File: src/rtl/mem_lsu_pkg.sv
// Shared constants, state encoding and op record for the MEM-stage load/store unit.
package mem_lsu_pkg;

  localparam logic [6:0] OPCODE_LOAD  = 7'b0000011;
  localparam logic [6:0] OPCODE_STORE = 7'b0100011;

  localparam logic [2:0] F3_LB  = 3'b000;
  localparam logic [2:0] F3_LH  = 3'b001;
  localparam logic [2:0] F3_LW  = 3'b010;
  localparam logic [2:0] F3_LBU = 3'b100;
  localparam logic [2:0] F3_LHU = 3'b101;
  localparam logic [2:0] F3_SB  = 3'b000;
  localparam logic [2:0] F3_SH  = 3'b001;
  localparam logic [2:0] F3_SW  = 3'b010;

  localparam logic        ENABLE          = 1'b1;
  localparam logic        DISABLE         = 1'b0;
  localparam logic [31:0] DEFAULT_32_ZERO = 32'h0000_0000;

  typedef enum logic [1:0] {
    ST_IDLE = 2'd0,
    ST_REQ  = 2'd1,
    ST_RESP = 2'd2
  } lsu_state_e;

  // Attributes of the access in flight, latched at acceptance.
  typedef struct packed {
    logic       is_store;
    logic [2:0] funct3;
    logic [1:0] addr_lo;
    logic [4:0] rd;
    logic       wb_en;
  } lsu_op_t;

  // True when funct3 is a defined access size and the address is naturally aligned for it.
  function automatic logic access_ok(input logic is_store, input logic [2:0] funct3,
                                     input logic [1:0] addr_lo);
    logic ok;
    ok = 1'b0;
    if (is_store) begin
      case (funct3)
        F3_SB:   ok = 1'b1;
        F3_SH:   ok = ~addr_lo[0];
        F3_SW:   ok = (addr_lo == 2'b00);
        default: ok = 1'b0;
      endcase
    end else begin
      case (funct3)
        F3_LB, F3_LBU: ok = 1'b1;
        F3_LH, F3_LHU: ok = ~addr_lo[0];
        F3_LW:         ok = (addr_lo == 2'b00);
        default:       ok = 1'b0;
      endcase
    end
    return ok;
  endfunction

endpackage

File: src/rtl/mem_lsu_align.sv
// Byte-lane steering: store replication/byte enables and load extraction/extension.
module mem_lsu_align
  import mem_lsu_pkg::*;
#(
  parameter int unsigned DATA_W = 32
) (
  input  logic              is_store,
  input  logic [2:0]        funct3,
  input  logic [1:0]        addr_lo,
  input  logic [DATA_W-1:0] store_data,
  input  logic [DATA_W-1:0] rdata,
  output logic [3:0]        be_c,
  output logic [DATA_W-1:0] wdata_c,
  output logic [DATA_W-1:0] load_data_c
);

  logic [DATA_W-1:0] shifted;

  // Lane selection for both directions of the access.
  always_comb begin
    shifted     = rdata >> {addr_lo, 3'b000};
    be_c        = 4'b1111;
    wdata_c     = store_data;
    load_data_c = shifted;
    if (is_store) begin
      case (funct3)
        F3_SB: begin
          be_c    = 4'(4'b0001 << addr_lo);
          wdata_c = {(DATA_W/8){store_data[7:0]}};
        end
        F3_SH: begin
          be_c    = addr_lo[1] ? 4'b1100 : 4'b0011;
          wdata_c = {(DATA_W/16){store_data[15:0]}};
        end
        default: ;
      endcase
    end
    case (funct3)
      F3_LB:   load_data_c = {{(DATA_W-8){shifted[7]}}, shifted[7:0]};
      F3_LBU:  load_data_c = {{(DATA_W-8){1'b0}}, shifted[7:0]};
      F3_LH:   load_data_c = {{(DATA_W-16){shifted[15]}}, shifted[15:0]};
      F3_LHU:  load_data_c = {{(DATA_W-16){1'b0}}, shifted[15:0]};
      default: load_data_c = shifted;
    endcase
  end

endmodule

File: src/rtl/mem_lsu.sv
// MEM-stage load/store unit: runs req/ack data-bus accesses and feeds MEM/WB.
module mem_lsu
  import mem_lsu_pkg::*;
#(
  parameter int unsigned ADDR_W      = 32,
  parameter int unsigned DATA_W      = 32,
  parameter int unsigned TIMEOUT_CYC = 255
) (
  input  logic              clk,
  input  logic              rest,
  input  logic              exmem_valid_i,
  input  logic              exmem_wb_en_i,
  input  logic [6:0]        exmem_opcode_i,
  input  logic [2:0]        exmem_funct3_i,
  input  logic [ADDR_W-1:0] exmem_addr_i,
  input  logic [DATA_W-1:0] exmem_wdata_i,
  input  logic [4:0]        exmem_rd_i,
  output logic              lsu_stall_o,
  output logic              dbus_req_o,
  output logic              dbus_we_o,
  output logic [ADDR_W-1:0] dbus_addr_o,
  output logic [DATA_W-1:0] dbus_wdata_o,
  output logic [3:0]        dbus_be_o,
  input  logic              dbus_ack_i,
  input  logic [DATA_W-1:0] dbus_rdata_i,
  output logic              memwb_valid_o,
  output logic              memwb_wb_en_o,
  output logic [4:0]        memwb_rd_o,
  output logic [DATA_W-1:0] memwb_data_o,
  output logic              lsu_misalign_o,
  output logic              lsu_timeout_o
);

  localparam int unsigned       CNT_W     = $clog2(TIMEOUT_CYC + 1);
  localparam logic [CNT_W-1:0]  CNT_LAST  = CNT_W'(TIMEOUT_CYC - 1);
  localparam logic [DATA_W-1:0] ZERO_DATA = DATA_W'(DEFAULT_32_ZERO);

  lsu_state_e        state, state_nx;
  logic [CNT_W-1:0]  cnt, cnt_nx;
  lsu_op_t           op_q, op_nx;

  logic              req_nx, we_nx, mv_nx, mwb_nx, mis_nx, to_nx;
  logic [ADDR_W-1:0] addr_nx;
  logic [DATA_W-1:0] wdata_nx, data_nx;
  logic [3:0]        be_nx;
  logic [4:0]        rd_nx;

  logic              is_store, is_mem, legal;
  logic              al_is_store;
  logic [2:0]        al_funct3;
  logic [1:0]        al_addr_lo;
  logic [3:0]        al_be;
  logic [DATA_W-1:0] al_wdata, al_load;

  // Decode of the instruction currently offered by EX/MEM.
  always_comb begin
    is_store = (exmem_opcode_i == OPCODE_STORE);
    is_mem   = (exmem_opcode_i == OPCODE_LOAD) || is_store;
    legal    = access_ok(is_store, exmem_funct3_i, exmem_addr_i[1:0]);
  end

  // Lane logic sees the incoming op while idle and the latched op afterwards.
  always_comb begin
    if (state == ST_IDLE) begin
      al_is_store = is_store;
      al_funct3   = exmem_funct3_i;
      al_addr_lo  = exmem_addr_i[1:0];
    end else begin
      al_is_store = op_q.is_store;
      al_funct3   = op_q.funct3;
      al_addr_lo  = op_q.addr_lo;
    end
  end

  mem_lsu_align #(.DATA_W(DATA_W)) u_align (
    .is_store    (al_is_store),
    .funct3      (al_funct3),
    .addr_lo     (al_addr_lo),
    .store_data  (exmem_wdata_i),
    .rdata       (dbus_rdata_i),
    .be_c        (al_be),
    .wdata_c     (al_wdata),
    .load_data_c (al_load)
  );

  // Next-state, stall and next values of the registered outputs.
  always_comb begin
    state_nx    = state;
    cnt_nx      = cnt;
    op_nx       = op_q;
    req_nx      = dbus_req_o;
    we_nx       = dbus_we_o;
    addr_nx     = dbus_addr_o;
    wdata_nx    = dbus_wdata_o;
    be_nx       = dbus_be_o;
    mv_nx       = DISABLE;
    mwb_nx      = DISABLE;
    rd_nx       = memwb_rd_o;
    data_nx     = memwb_data_o;
    mis_nx      = DISABLE;
    to_nx       = DISABLE;
    lsu_stall_o = DISABLE;
    case (state)
      ST_IDLE: begin
        if (exmem_valid_i) begin
          if (!is_mem) begin
            mv_nx   = ENABLE;
            mwb_nx  = exmem_wb_en_i;
            rd_nx   = exmem_rd_i;
            data_nx = DATA_W'(exmem_addr_i);
          end else if (!legal) begin
            mv_nx   = ENABLE;
            rd_nx   = exmem_rd_i;
            data_nx = ZERO_DATA;
            mis_nx  = ENABLE;
          end else begin
            lsu_stall_o    = ENABLE;
            op_nx.is_store = is_store;
            op_nx.funct3   = exmem_funct3_i;
            op_nx.addr_lo  = exmem_addr_i[1:0];
            op_nx.rd       = exmem_rd_i;
            op_nx.wb_en    = exmem_wb_en_i;
            req_nx         = ENABLE;
            we_nx          = is_store;
            addr_nx        = {exmem_addr_i[ADDR_W-1:2], 2'b00};
            wdata_nx       = al_wdata;
            be_nx          = al_be;
            cnt_nx         = '0;
            state_nx       = ST_REQ;
          end
        end
      end
      ST_REQ: begin
        lsu_stall_o = ENABLE;
        if (dbus_ack_i) begin
          req_nx   = DISABLE;
          mv_nx    = ENABLE;
          mwb_nx   = op_q.wb_en & ~op_q.is_store;
          rd_nx    = op_q.rd;
          data_nx  = op_q.is_store ? ZERO_DATA : al_load;
          state_nx = ST_RESP;
        end else if (cnt == CNT_LAST) begin
          req_nx   = DISABLE;
          mv_nx    = ENABLE;
          rd_nx    = op_q.rd;
          data_nx  = ZERO_DATA;
          to_nx    = ENABLE;
          state_nx = ST_RESP;
        end else begin
          cnt_nx = CNT_W'(cnt + 1'b1);
        end
      end
      ST_RESP: state_nx = ST_IDLE;
      default: state_nx = ST_IDLE;
    endcase
  end

  // State, counter and registered outputs.
  always_ff @(posedge clk or posedge rest) begin
    if (rest) begin
      state          <= ST_IDLE;
      cnt            <= '0;
      op_q           <= '0;
      dbus_req_o     <= DISABLE;
      dbus_we_o      <= DISABLE;
      dbus_addr_o    <= '0;
      dbus_wdata_o   <= '0;
      dbus_be_o      <= '0;
      memwb_valid_o  <= DISABLE;
      memwb_wb_en_o  <= DISABLE;
      memwb_rd_o     <= '0;
      memwb_data_o   <= '0;
      lsu_misalign_o <= DISABLE;
      lsu_timeout_o  <= DISABLE;
    end else begin
      state          <= state_nx;
      cnt            <= cnt_nx;
      op_q           <= op_nx;
      dbus_req_o     <= req_nx;
      dbus_we_o      <= we_nx;
      dbus_addr_o    <= addr_nx;
      dbus_wdata_o   <= wdata_nx;
      dbus_be_o      <= be_nx;
      memwb_valid_o  <= mv_nx;
      memwb_wb_en_o  <= mwb_nx;
      memwb_rd_o     <= rd_nx;
      memwb_data_o   <= data_nx;
      lsu_misalign_o <= mis_nx;
      lsu_timeout_o  <= to_nx;
    end
  end

endmodule

File: config.mk
export PLATFORM = ihp-sg13g2
export DESIGN_NAME = mem_lsu
export DESIGN_NICKNAME = d
export VERILOG_FILES = /design/src/rtl/mem_lsu_pkg.sv /design/src/rtl/mem_lsu_align.sv /design/src/rtl/mem_lsu.sv
export SDC_FILE = /design/constraint.sdc
export NUM_CORES = 1
export LEC_CHECK = 0
export ABC_CLOCK_PERIOD_IN_PS = 3500
export BUFFER_PORTS_ARGS = -buffer_cell sg13g2_buf_2
export CAP_MARGIN = 20
export CORE_UTILIZATION = 54
export CTS_BUF_LIST = sg13g2_buf_4 sg13g2_buf_8
export CTS_CLUSTER_DIAMETER = 100
export DETAILED_ROUTE_END_ITERATION = 8
export GPL_TIMING_DRIVEN = 0
export PLACE_DENSITY = 0.87
export SLEW_MARGIN = 20
export SYNTH_ARGS = -nofsm -noshare
export SYNTH_HDL_FRONTEND = slang
export SYNTH_SLANG_ARGS = --single-unit
File: constraint.sdc
create_clock -name clk -period 3.5 [get_ports clk]
set_input_delay 0.175 -clock clk [delete_from_list [all_inputs] [get_ports clk]]
set_output_delay 0.175 -clock clk [all_outputs]
set_load 0.02 [all_outputs]
After elaboration in Yosys (flattened, before gate mapping)
Index checks and enable logic that the tools add are counted.

operators by class
  add/sub/neg operators = 1
  equal/unequal tests = 18
  shift operators = 2
  multiplexer cells = 62
  bitwise logic cells = 3
  reductions and logical operators = 13

operator list
  kind                                                 number
  2-to-1 mux 32 bit                                    7
  case mux 32 bit (2 select lines)                     2
  case mux 32 bit (4 select lines)                     1
  2-to-1 mux 8 bit                                     5
  right shift 32 x 5 -> 32 bit                         1
  2-to-1 mux 5 bit                                     5
  2-to-1 mux 1 bit                                     23
  case mux 8 bit (2 select lines)                      1
  equality test 3 bit, second input constant           4
  2-to-1 mux 2 bit                                     6
  AND reduction 4 bit                                  3
  != test 2 bit, second input constant                 5
  case mux 5 bit (2 select lines)                      1
  adder 8 x 1 -> 8 bit, second input constant          1
  equality test 8 bit, second input constant           1
  2-to-1 mux 4 bit                                     2
  case mux 1 bit (2 select lines)                      4
  case mux 4 bit (2 select lines)                      1
  equality test 7 x 2 -> 1 bit, second input constant  1
  equality test 7 x 6 -> 1 bit, second input constant  1
  equality test 3 x 1 -> 1 bit, second input constant  2
  logical NOT 3 bit                                    2
  != test 3 bit, second input constant                 2
  case mux 1 bit (3 select lines)                      2
  other kinds (13)                                     16

storage, ports and cells
  flip-flop bits (word level) = 130
  input port bits = 116
  output and inout bits = 112
  logic and storage cells = 116

Longest topological paths before layout
Gate-level depths: netlist of run 1.

  depth in word-level cells = 8
  depth in mapped cells = 11
  mapped depth without buffers = 6

Hierarchy
A second synthesis of run 1 with hierarchy kept.

second synthesis, totals
  cells, all modules = 609
  area, all modules = 12,550.1 sq um

modules (own cells, without submodules)
  module         times used  cells an instance  area an instance (sq um)  sequential area each (sq um)
  mem_lsu        1           423                10,490.7                  6,368.5
  mem_lsu_align  1           186                2,059.3                   0.0

Worst setup path before layout of run 1
OpenSTA, ideal clock, no wires.

  path type = reg-to-reg
  from = register state[1]
  to = register memwb_data_o[16]
  setup time = 0.126 ns
  arrival time = 1.316 ns
  required time = 3.374 ns
  path slack = 2.057 ns
  cell stages (with the launch flop) = 12
  buffers on the path = 5
  clock period less this slack = 1.443 ns
  path through = dfrbpq_1 buf_8 or2_1 buf_8 mux2_1 buf_4 mux4_1 buf_4 and2_1 buf_8 nor3_1 o21ai_1

on the way
  cells in the longest elaborated chain, start to end = 7
  elaborated cells on any way between the ends = 18
  classes of those cells = eq/ne (7); shift (1); mux (6); reduce/logical (4)

ends and longest elaborated chain
  element                                                      line                           RTL
  start: declaration                                           mem_lsu.sv:38                  lsu_state_e state, state_nx;
  start signal: assignment                                     mem_lsu.sv:176                 state <= state_nx;
  logical NOT 2 bit                                            mem_lsu.sv:64, mem_lsu.sv:103
  2-to-1 mux 2 bit / 2-to-1 mux 3 bit (equally long branches)  mem_lsu.sv:64                  if (state == ST_IDLE) begin
  right shift 32 x 5 -> 32 bit, or another cell as far along   mem_lsu_align.sv:21            shifted = rdata >> {addr_lo, 3'b000};
  case mux 32 bit (4 select lines)                             mem_lsu_align.sv:38            case (funct3)
  2-to-1 mux 32 bit                                            mem_lsu.sv:140                 data_nx = op_q.is_store ? ZERO_DATA : al_load;
  2-to-1 mux 32 bit                                            mem_lsu.sv:135                 if (dbus_ack_i) begin
  case mux 32 bit (2 select lines)                             mem_lsu.sv:103                 case (state)
  end signal: assignment                                       mem_lsu.sv:187                 memwb_data_o <= data_nx;
  end: declaration                                             mem_lsu.sv:29                  output logic [DATA_W-1:0] memwb_data_o,

Several ways; a longest one is shown, not always the timed one.
A chain may end at the register's enable or synchronous reset.

Worst setup path after layout of run 1
  from = register state[1]
  to = register memwb_data_o[17]

The elaborated chain is that of the path after synthesis.

==> results of run 1 <==
[report_power, final]
group | switching [uW] | internal [uW]
clock network | 496 | 1020
logic | 224 | 192
registers | 35.9 | 2130
total | 756 | 3340
[sequential cells by signal, indices dropped and copies added (netlist names), 2 cells and up]
signal and count:
memwb_data_o 32, dbus_wdata_o 32, op_q 12, dbus_be_o 4
cnt 8, dbus_addr_o 30, memwb_rd_o 5, state 2
[how the worst min path moves through the flow]
stage | startpoint | slack [ns] | cells past startpoint | to
after floorplan | exmem_addr_i[0] | 0.27 | 2 | op_q[6]
after global placement | dbus_be_o[1] | 0.29 | 2 | dbus_be_o[1]
after detailed placement | dbus_be_o[0] | 0.30 | 2 | dbus_be_o[0]
after CTS | exmem_wb_en_i | 0.05 | 3 | memwb_wb_en_o
after global routing | exmem_wb_en_i | 0.05 | 3 | memwb_wb_en_o
final | exmem_wb_en_i | 0.07 | 3 | memwb_wb_en_o
[synth_stat cells, drive strengths merged]
master | count | area share, %
a21oi | 39 | 2.9
a221oi | 11 | 1.3
a22oi | 16 | 1.4
and2 | 9 | 0.67
and4 | 1 | 0.12
buf | 50 | 4.7
dfrbpq | 130 | 52
inv | 30 | 1.3
mux2 | 146 | 22
mux4 | 1 | 0.31
nand2 | 45 | 2.7
nand2b | 19 | 1.4
nand3 | 12 | 0.89
nand3b | 2 | 0.21
nand4 | 9 | 0.80
nor2 | 31 | 1.9
nor2b | 2 | 0.15
nor3 | 16 | 1.2
nor4 | 7 | 0.80
o21ai | 38 | 2.8
or2 | 5 | 0.37
or4 | 1 | 0.12
tielo | 1 | 0.059
xor2 | 1 | 0.12
[logic make-up after synthesis]
logic type,after synthesis,synth area share (%)
and+or+nand+nor,159,11.3
muxes,147,22.0
DFF,130,52.1
AOI/OAI and AO/OA,104,8.44
buffers and inverters,80,5.99
xor gates and xnor gates,1,0.119
other,1,0.0593
[per-layer routing]
metal / up-vias / track usage [%] / share of wire [%]
Metal4: 4 / 0.182 / 3.7
Metal2: 2801 / 30.6 / 51
Metal1: 2968 / - / -
Metal3: 198 / 19.8 / 46
Metal5: - / 0 / 0.081
[final cells by class]
class	instances	area share, %
inverter	30	1.03
timing repair buffer	285	15.6
clock inverter	2	0.0685
multi-input combinational	411	32.3
clock buffer	49	7.28
tie	2	0.0914
sequential	130	40.1
buffer	50	3.59
[per-stage QoR]
step                      power [uW]  setup WS (ns)  area, um2
final                           4100           1.27      15900
after global routing            4210           1.13      15900
after CTS                       4100           1.30      15900
after detailed placement        2590           1.31      14700
after global placement          2580         0.0442      14300
after floorplan                 2400          0.895      12200
[critical path: stages, from the launching register on]
cell,delay [ns]
dfrbpq_1,0.18
buf_8,0.08
or2_1,0.12
buf_8,0.08
buf_1,0.15
mux2_1,0.19
buf_8,0.08
buf_1,0.19
mux4_1,0.18
buf_4,0.09
buf_1,0.15
and2_1,0.12
buf_8,0.08
buf_1,0.13
nor3_1,0.19
o21ai_1,0.08
==> qor.yml, run 1 <==
run_status:
  status: "finished, violations left"
  violations: "fanout limit"
sta:
  drv_fanout: 1
  final_max_slew_viol_count: 0
  worst_pin_slew_ns: 0.344
  whs_ns: 0.0670
  layout_worst_path_cycle_share_pct: 63.6
  period_needed_ns: 2.23
  skew_ns: 0.00675
  grt_setup_unrepaired: "false"
  setup-violations-final: 0
  relSlewSlack_pct: 86.3
  setup-tns-final_ns: 0
  hold_viol: 0
  fmax_mhz: 449
clock_tree:
  clock_sinks: 130
  cts-htree-levels: 5
  clock_latency_ns: 0.30
  cts-buffers-inserted: 49
  cts_setup_buffers: 0
  cts_tree: "built"
  clockBufferDepth: 3
  postCtsResizedCells: 0
  cts.clk_slew.worst_paths_ns: 0.02
  cts_root_buf: "buf_8"
  ctsHoldBuffers: 0
yosys:
  syn_area_um2: 12200
  synth_seq_cells: 130
  avgSynthCellArea_um2: 19.7
  yosysWarnings: 1
  ys_types: 30
  synthCells: 622
  ys_seq_area_share_pct: 52.1
cells_and_area:
  nets: 1075
  final_common_cell: "buf_2"
  synthToLayoutAreaGrowth_pct: 29.8
  final_cell_mix: "buf_2 (242), mux2_1 (146), dfrbpq_1 (130)"
  drive_gt1_share_pct: 32.3
  fin_cells: 959
  fillerInstances: 944
  num_antenna_cells: 0
  multi_input_area_um2: 5120
  utilization_pct: 71.7
  seqCellArea_um2: 6370
worst_setup_path:
  timing.rr.start: "state[1]"
  crit_path_max_fanout: 8
  crit_start: "state[1]"
  path_class: "register to register"
  ff2ff_setup_slack_ns: 1.27
  r2r-end: "memwb_data_o[17]"
  critPathCaptureType: "register"
  critPathLaunchType: "register"
  cp.required_ns: 3.67
  crit_end: "memwb_data_o[17]"
  r2r_cells: 15
  critPathArrivalTime_ns: 2.40
place:
  gp_congestion: 0.568
  dp_cells: 908
  hpwlAfterDp_um: 25500
  port_buffers: 225
pwr:
  powerDensity_nw_per_um2: 258
  ir_worst_vdd_uv: 4380
  p_leak_uw: 0.526
floorplanning:
  die_w_um: 186
  die_h_um: 186
  dieArea_um2: 34400
  initial_core_util_pct: 55.2
  ios: 228
  coreArea_um2: 22100
  num_rows: 39
  tap-cell-count: 0
flow_run:
  cap_viol_max_count: 0
routing:
  drtIter0Drc: 347
  wl_metal4_um: 1190
  dr_wl_metal3_um: 14700
  drt_pass1_iterations: 5
  wl_metal2_um: 16300
  drt-total-wl_um: 32200
  postRouteAntennaNets: 0
  viasPerCell: 6.23
  wl_per_cell_um: 33.5
  vias: 5971
  drc_errors: 0
worst_hold_path:
  hp-class: "primary input to register"
global_routing:
  overflow: 0
  grt_pass1_wl_um: 47000
  grt_util_all_layers_pct: 12.4
  antenna_found_initial: 0
  grt_max_degree: 17
  grt_pass1_vias: 6186
Power figures use the tool's default switching activity.
==> inputs of run 2 (changes only) <==
--- a/config.mk
+++ b/config.mk
@@ -5,15 +5,15 @@
 export SDC_FILE = /design/constraint.sdc
 export NUM_CORES = 1
 export LEC_CHECK = 0
-export ABC_CLOCK_PERIOD_IN_PS = 3500
+export ABC_CLOCK_PERIOD_IN_PS = 2000
 export BUFFER_PORTS_ARGS = -buffer_cell sg13g2_buf_2
 export CAP_MARGIN = 20
-export CORE_UTILIZATION = 54
+export CORE_UTILIZATION = 48
 export CTS_BUF_LIST = sg13g2_buf_4 sg13g2_buf_8
 export CTS_CLUSTER_DIAMETER = 100
 export DETAILED_ROUTE_END_ITERATION = 8
 export GPL_TIMING_DRIVEN = 0
-export PLACE_DENSITY = 0.87
+export PLACE_DENSITY = 0.82
 export SLEW_MARGIN = 20
 export SYNTH_ARGS = -nofsm -noshare
 export SYNTH_HDL_FRONTEND = slang
==> constraint.sdc (replaced) <==
create_clock -name clk -period 2 [get_ports clk]
set_input_delay 0.1 -clock clk [delete_from_list [all_inputs] [get_ports clk]]
set_output_delay 0.1 -clock clk [all_outputs]
set_load 0.02 [all_outputs]
==> qor.yml, run 2 (synthesis results as in run 1) <==
routing:
  postRouteAntennaNets: 0  # unchanged
  drtIter0Drc: 499  # +44%
  viasPerCell: 6.25  # +0.42%
  wl_per_cell_um: 33.5  # -0.22%
  drc_errors: 0  # unchanged
  vias: 6334  # +6.1%
  drt_pass1_iterations: 4  # -1
  drt-total-wl_um: 33900  # +5.4%
global_routing:
  antenna_found_initial: 0  # unchanged
  grt_max_degree: 17  # unchanged
  overflow: 0  # unchanged
  grt_util_all_layers_pct: 11.7  # -0.61 points
  grt_pass1_vias: 6479  # +4.7%
  grt_pass1_wl_um: 50000  # +6.3%
sta:
  worst_pin_slew_ns: 0.354  # +0.0100 ns
  final_max_slew_viol_count: 0  # unchanged
  whs_ns: 0.0245  # -0.0425 ns
  setup-violations-final: 0  # unchanged
  fmax_mhz: 527
  setup-tns-final_ns: 0  # unchanged
  skew_ns: 0.00868  # +0.00193 ns
  relSlewSlack_pct: 85.9  # -0.40 points
  drv_fanout: 1  # unchanged
  period_needed_ns: 1.90
  hold_viol: 0  # unchanged
  layout_worst_path_cycle_share_pct: 94.8
  grt_setup_unrepaired: "false"
pwr:
  report.power.total_uw: 7240  # +77%
  ir_worst_vdd_uv: 6590  # +50%
  p_leak_uw: 0.651  # +24%
  powerDensity_nw_per_um2: 433  # +68%
floorplanning:
  dieArea_um2: 37900  # +10%
  die_h_um: 195  # +4.9%
  coreArea_um2: 24700  # +12%
  tap-cell-count: 0  # unchanged
  ios: 228  # unchanged
  die_w_um: 195  # +4.9%
  num_rows: 41  # +5.1%
  initial_core_util_pct: 49.5  # -5.7 points
flow_run:
  cap_viol_max_count: 0  # unchanged
place:
  placed_area_um2: 14700  # +0.11%
  port_buffers: 225  # unchanged
  gp_congestion: 0.585  # +3.1%
  hpwlAfterDp_um: 26400  # +3.6%
clock_tree:
  clock_latency_ns: 0.31  # about the same
  clock_sinks: 130  # unchanged
  cts.clk_slew.worst_paths_ns: 0.02  # about the same
  cts_tree: "built"
  cts-htree-levels: 5  # unchanged
  cts-buffers-inserted: 49  # unchanged
  cts_root_buf: "buf_8"
  clockBufferDepth: 3  # unchanged
cells_and_area:
  utilization_pct: 67.7  # -4.0 points
  nets: 1129  # +5.0%
  stdcell_area_um2: 16700  # +5.4%
  fillerInstances: 1091  # +16%
  final_cell_mix: "buf_2 (249), mux2_1 (146), dfrbpq_1 (130)"
  reg_top3: "dbus_wdata_o: 32 flops, memwb_data_o: 32 flops, dbus_addr_o: 30 flops"
  synthToLayoutAreaGrowth_pct: 36.8
  drive_gt1_share_pct: 31.7  # -0.64 points
  num_antenna_cells: 0  # unchanged
  final_common_cell: "buf_2"
worst_setup_path:
  r2r_cells: 14  # -1
  critPathLaunchType: "primary input"
  critPathArrivalTime_ns: 1.80  # -0.60 ns
  cp.required_ns: 1.90  # -1.77 ns
  path_class: "primary input to output pin"
  crit_path_max_fanout: 8  # unchanged
  ff2ff_setup_slack_ns: 0.12  # -1.15 ns
  critPathCaptureType: "output pin"
run_status:
  status: "finished, violations left"
  violations: "fanout limit"
worst_hold_path:
  hp-class: "primary input to register"
  hold_path_depth: 2  # -1
[run 2: changes by cell type in the layout (fill, tap and decap cells not counted)]
cell | previous run | this run
buf_1 | 80 | 79
buf_2 | 242 | 249
buf_4 | 4 | 5
buf_8 | 58 | 59
dlygate4sd3_1 | 0 | 46
inv_1 | 32 | 31
inv_2 | 0 | 1
nand2_1 | 44 | 43
nand2_2 | 1 | 2
[run 2: metal layers]
layer   vias to the layer above  share of wire, %  global-route usage (%)  wire length [um]
Metal2                     2995                51                    29.4             17300
Metal5                        -              0.21                       0                72
Metal3                      246                44                    18.3             14800
Metal4                        8               5.2                   0.545              1760
Metal1                     3085                 -                       -                 -
[run 2: final timing paths]
| path | end | start |
|---|---|---|
| setup / recovery | lsu_stall_o | exmem_opcode_i[5] |
| hold / removal | dbus_addr_o[3] | exmem_addr_i[3] |
| hold reg to reg | memwb_rd_o[2] | memwb_rd_o[2] |
| max in group asynchronous | dbus_addr_o[21] | rest |
| min in group asynchronous | memwb_data_o[29] | rest |
| setup reg to reg | memwb_data_o[28] | state[1] |
[run 2: final cells by class]
cell class / count / area (um2) / share of cell area [%]
tie: 2 / 14.5 / 0.0867
buffer: 50 / 572 / 3.42
clock inverter: 2 / 10.9 / 0.0651
timing repair buffer: 339 / 3320 / 19.8
inverter: 30 / 165 / 0.987
multi-input combinational: 411 / 5130 / 30.6
clock buffer: 49 / 1160 / 6.91
sequential: 130 / 6370 / 38.1
[run 2: per-stage QoR]
step / std cells / worst slack, ns
5_1_grt: 1013 / 0.00960
6_report: 1013 / 0.103
3_5_place_dp: 910 / -0.145
4_1_cts: 1002 / 0.00406
3_3_place_gp: 848 / 0.0428
2_1_floorplan: 623 / 0.555
[run 2: timing repair]
action / CTS / global route
setup buffers: 1 / 5
hold endpoints to repair: 39 / 6
resized for setup: 5 / 8
setup endpoints to repair: 25 / 31
pin swaps: 1 / 3
hold buffers: 40 / 6
[run 2: worst max-delay path: stages]
cell           delay [ns]
dlygate4sd3_1        0.38
buf_2                0.10
a221oi_1             0.20
nor2_1               0.11
nor3_1               0.12
buf_2                0.12
buf_2                0.13
buf_8                0.11
buf_2                0.09
buf_2                0.12
or2_1                0.09
buf_2                0.11
[run 2: power breakdown]
group / total [uW] / internal (uW) / switching [uW]
Sequential: 3790 / 3730 / 62.4
Combinational: 788 / 387 / 401
Clock: 2660 / 1790 / 870
==> inputs of run 3 (changes only) <==
--- a/config.mk
+++ b/config.mk
@@ -6,9 +6,11 @@
 export NUM_CORES = 1
 export LEC_CHECK = 0
 export ABC_CLOCK_PERIOD_IN_PS = 2000
-export BUFFER_PORTS_ARGS = -buffer_cell sg13g2_buf_2
+export BUFFER_PORTS_ARGS = -buffer_cell sg13g2_buf_1
 export CAP_MARGIN = 20
-export CORE_UTILIZATION = 48
+export CELL_PAD_IN_SITES_DETAIL_PLACEMENT = 1
+export CELL_PAD_IN_SITES_GLOBAL_PLACEMENT = 2
+export CORE_UTILIZATION = 32
 export CTS_BUF_LIST = sg13g2_buf_4 sg13g2_buf_8
 export CTS_CLUSTER_DIAMETER = 100
 export DETAILED_ROUTE_END_ITERATION = 8
==> qor.yml, run 3 (synthesis results as in run 1) <==
cells_and_area:
  synthToLayoutAreaGrowth_pct: 31.9
  final_cell_mix: "buf_1 (296), mux2_1 (146), dfrbpq_1 (130)"
  drive_gt1_share_pct: 10.2  # -22 points
  reg_top3: "dbus_wdata_o: 32 flops, memwb_data_o: 32 flops, dbus_addr_o: 30 flops"
  num_antenna_cells: 0  # unchanged
  nets: 1111  # -1.6%
  fillerInstances: 2570  # +140%
  final_common_cell: "buf_1"
  utilization_pct: 42.9  # -25 points
floorplanning:
  die_h_um: 231  # +18%
  ios: 228  # unchanged
  num_rows: 51  # +24%
  die_w_um: 231  # +18%
  dieArea_um2: 53100  # +40%
  tap-cell-count: 0  # unchanged
  coreArea_um2: 37600  # +52%
  initial_core_util_pct: 32.6  # -17 points
sta:
  skew_ns: 0.0109  # +0.00223 ns
  setup-violations-final: 0  # unchanged
  drv_fanout: 1  # unchanged
  hold_viol: 0  # unchanged
  fmax_mhz: 536  # +1.7%
  period_needed_ns: 1.87  # -0.0311 ns
  relSlewSlack_pct: 81.9  # -4.0 points
  setup-tns-final_ns: 0  # unchanged
  final_max_slew_viol_count: 0  # unchanged
  grt_setup_unrepaired: "false"
  layout_worst_path_cycle_share_pct: 93.3  # -1.6 points
  worst_pin_slew_ns: 0.455  # +0.100 ns
  fin_ws_ns: 0.135  # +0.0311 ns
clock_tree:
  cts.clk_slew.worst_paths_ns: 0.03  # about the same
  cts_tree: "built"
  clock_sinks: 130  # unchanged
  cts-buffers-inserted: 49  # unchanged
  cts-htree-levels: 5  # unchanged
  clock_latency_ns: 0.31  # about the same
  cts_root_buf: "buf_8"
  clockBufferDepth: 3  # unchanged
routing:
  drtIter0Drc: 312  # -37%
  drt-total-wl_um: 37200  # +9.8%
  drt_pass1_iterations: 4  # unchanged
  postRouteAntennaNets: 0  # unchanged
  vias: 6080  # -4.0%
  drc_errors: 0  # unchanged
  viasPerCell: 6.11  # -2.3%
  wl_per_cell_um: 37.4  # +12%
pwr:
  power.internal_uw: 5840  # -1.1%
  powerDensity_nw_per_um2: 446  # +3.2%
  seq_power_share_pct: 52.5  # +0.2 points
  power.switching_uw: 1360  # +2.2%
  swShare_pct: 18.9  # +0.49 points
  clockPowerShare_pct: 37.4  # +0.6 points
  combPwrFrac_pct: 10.1  # -0.8 points
  p_leak_uw: 1.37  # +110%
  ir_worst_vdd_uv: 7170  # +8.8%
  report.power.total_uw: 7200  # -0.49%
worst_setup_path:
  critPathArrivalTime_ns: 2.04  # +0.24 ns
  ff2ff_setup_slack_ns: 0.13  # about the same
  path_class: "register to register"
  critPathLaunchType: "register"
  critPathCaptureType: "register"
  crit_path_max_fanout: 8  # unchanged
  cp.required_ns: 2.17  # +0.27 ns
run_status:
  violations: "fanout limit"
  status: "finished, violations left"
global_routing:
  antenna_found_initial: 0  # unchanged
  grt_pass1_vias: 6744  # +4.1%
  use_metal2_pct: 22.8  # -6.5 points
  overflow: 0  # unchanged
  grt_use_metal4_pct: 0.211  # -0.33 points
  grt_util_all_layers_pct: 9.23  # -2.5 points
  busiest_layer: "Metal2"
  grt_pass1_wl_um: 54600  # +9.3%
  grt_max_degree: 17  # unchanged
  metal3_usage_pct: 14.8  # -3.6 points
flow_run:
  cap_viol_max_count: 0  # unchanged
place:
  dp_slack_ns: -0.339  # -0.193 ns
  hpwlAfterDp_um: 29500  # +12%
  gp_congestion: 0.577  # -1.5%
  port_buffers: 225  # unchanged
worst_hold_path:
  hp-class: "primary input to register"
-- run 3: cell count changes in the layout (fill, tap and decap cells not counted) --
cell / before / now
buf_2: 249 / 23
buf_1: 79 / 296
dlygate4sd3_1: 46 / 31
buf_8: 59 / 63
buf_4: 5 / 7
nand2_1: 43 / 44
nand2_2: 2 / 1
nor2_1: 28 / 27
nor2_2: 3 / 4
-- run 3: final timing paths --
| path | start | endpoint | cells after the start |
|---|---|---|---|
| worst max register to register | state[1] | memwb_data_o[17] | 14 |
| max in group asynchronous | rest | dbus_addr_o[15] | 5 |
| worst max-delay path | state[1] | memwb_data_o[17] | 14 |
| worst min register to register | dbus_be_o[3] | dbus_be_o[3] | 2 |
| min in group asynchronous | rest | memwb_data_o[29] | 3 |
| worst min-delay path | exmem_addr_i[23] | dbus_addr_o[23] | 2 |
-- run 3: power by group through the flow --
stage	logic (uW)	registers, uW	clock network [uW]
finish	726	3780	2690
global route	790	3800	2860
CTS	722	3780	2730
detailed placement	682	3810	0
global placement	644	3810	0
floorplan	295	3900	0
-- run 3: layout make-up --
type | instances | area (um2) | share of cell area, %
Clock inverter | 2 | 10.9 | 0.0675
Multi-Input combinational cell | 411 | 5130 | 31.8
Clock buffer | 49 | 1160 | 7.16
Sequential cell | 130 | 6370 | 39.5
Buffer | 50 | 579 | 3.59
Inverter | 30 | 165 | 1.02
Tie cell | 2 | 14.5 | 0.0900
Timing Repair Buffer | 321 | 2720 | 16.8
-- run 3: metrics by stage --
stage | cells | hold slack [ns] | area (um2)
after floorplan | 623 | 0.196 | 12200
after global placement | 848 | 0.287 | 13900
after detailed placement | 911 | 0.294 | 14300
after CTS | 992 | 0.000275 | 16000
after global routing | 995 | 0.00461 | 16100
final | 995 | 0.0214 | 16100
-- run 3: what timing repair did --
| item | 4_1_cts | 5_1_grt |
|---|---|---|
| endpoints found under the setup margin | 55 | 31 |
| setup buffers | 2 | 0 |
| hold endpoints to repair | 29 | 3 |
| pin swaps | 2 | 2 |
| gates resized for setup | 13 | 12 |
| hold buffers | 28 | 3 |
-- run 3: critical path: stages, from the launching register on --
cell      delay, ns
dfrbpq_1       0.19
buf_8          0.09
or2_1          0.09
buf_8          0.07
buf_4          0.11
mux2_1         0.18
buf_8          0.09
buf_8          0.08
buf_2          0.14
a221oi_1       0.17
buf_2          0.16
buf_8          0.10
buf_2          0.11
nor3_1         0.07
o21ai_1        0.09
-- run 3: layer usage --
| metal | routed length (um) | vias up |
|---|---|---|
| Metal5 | 0 | - |
| Metal1 | - | 3049 |
| Metal3 | 16700 | 87 |
| Metal4 | 832 | 0 |
| Metal2 | 19600 | 2944 |
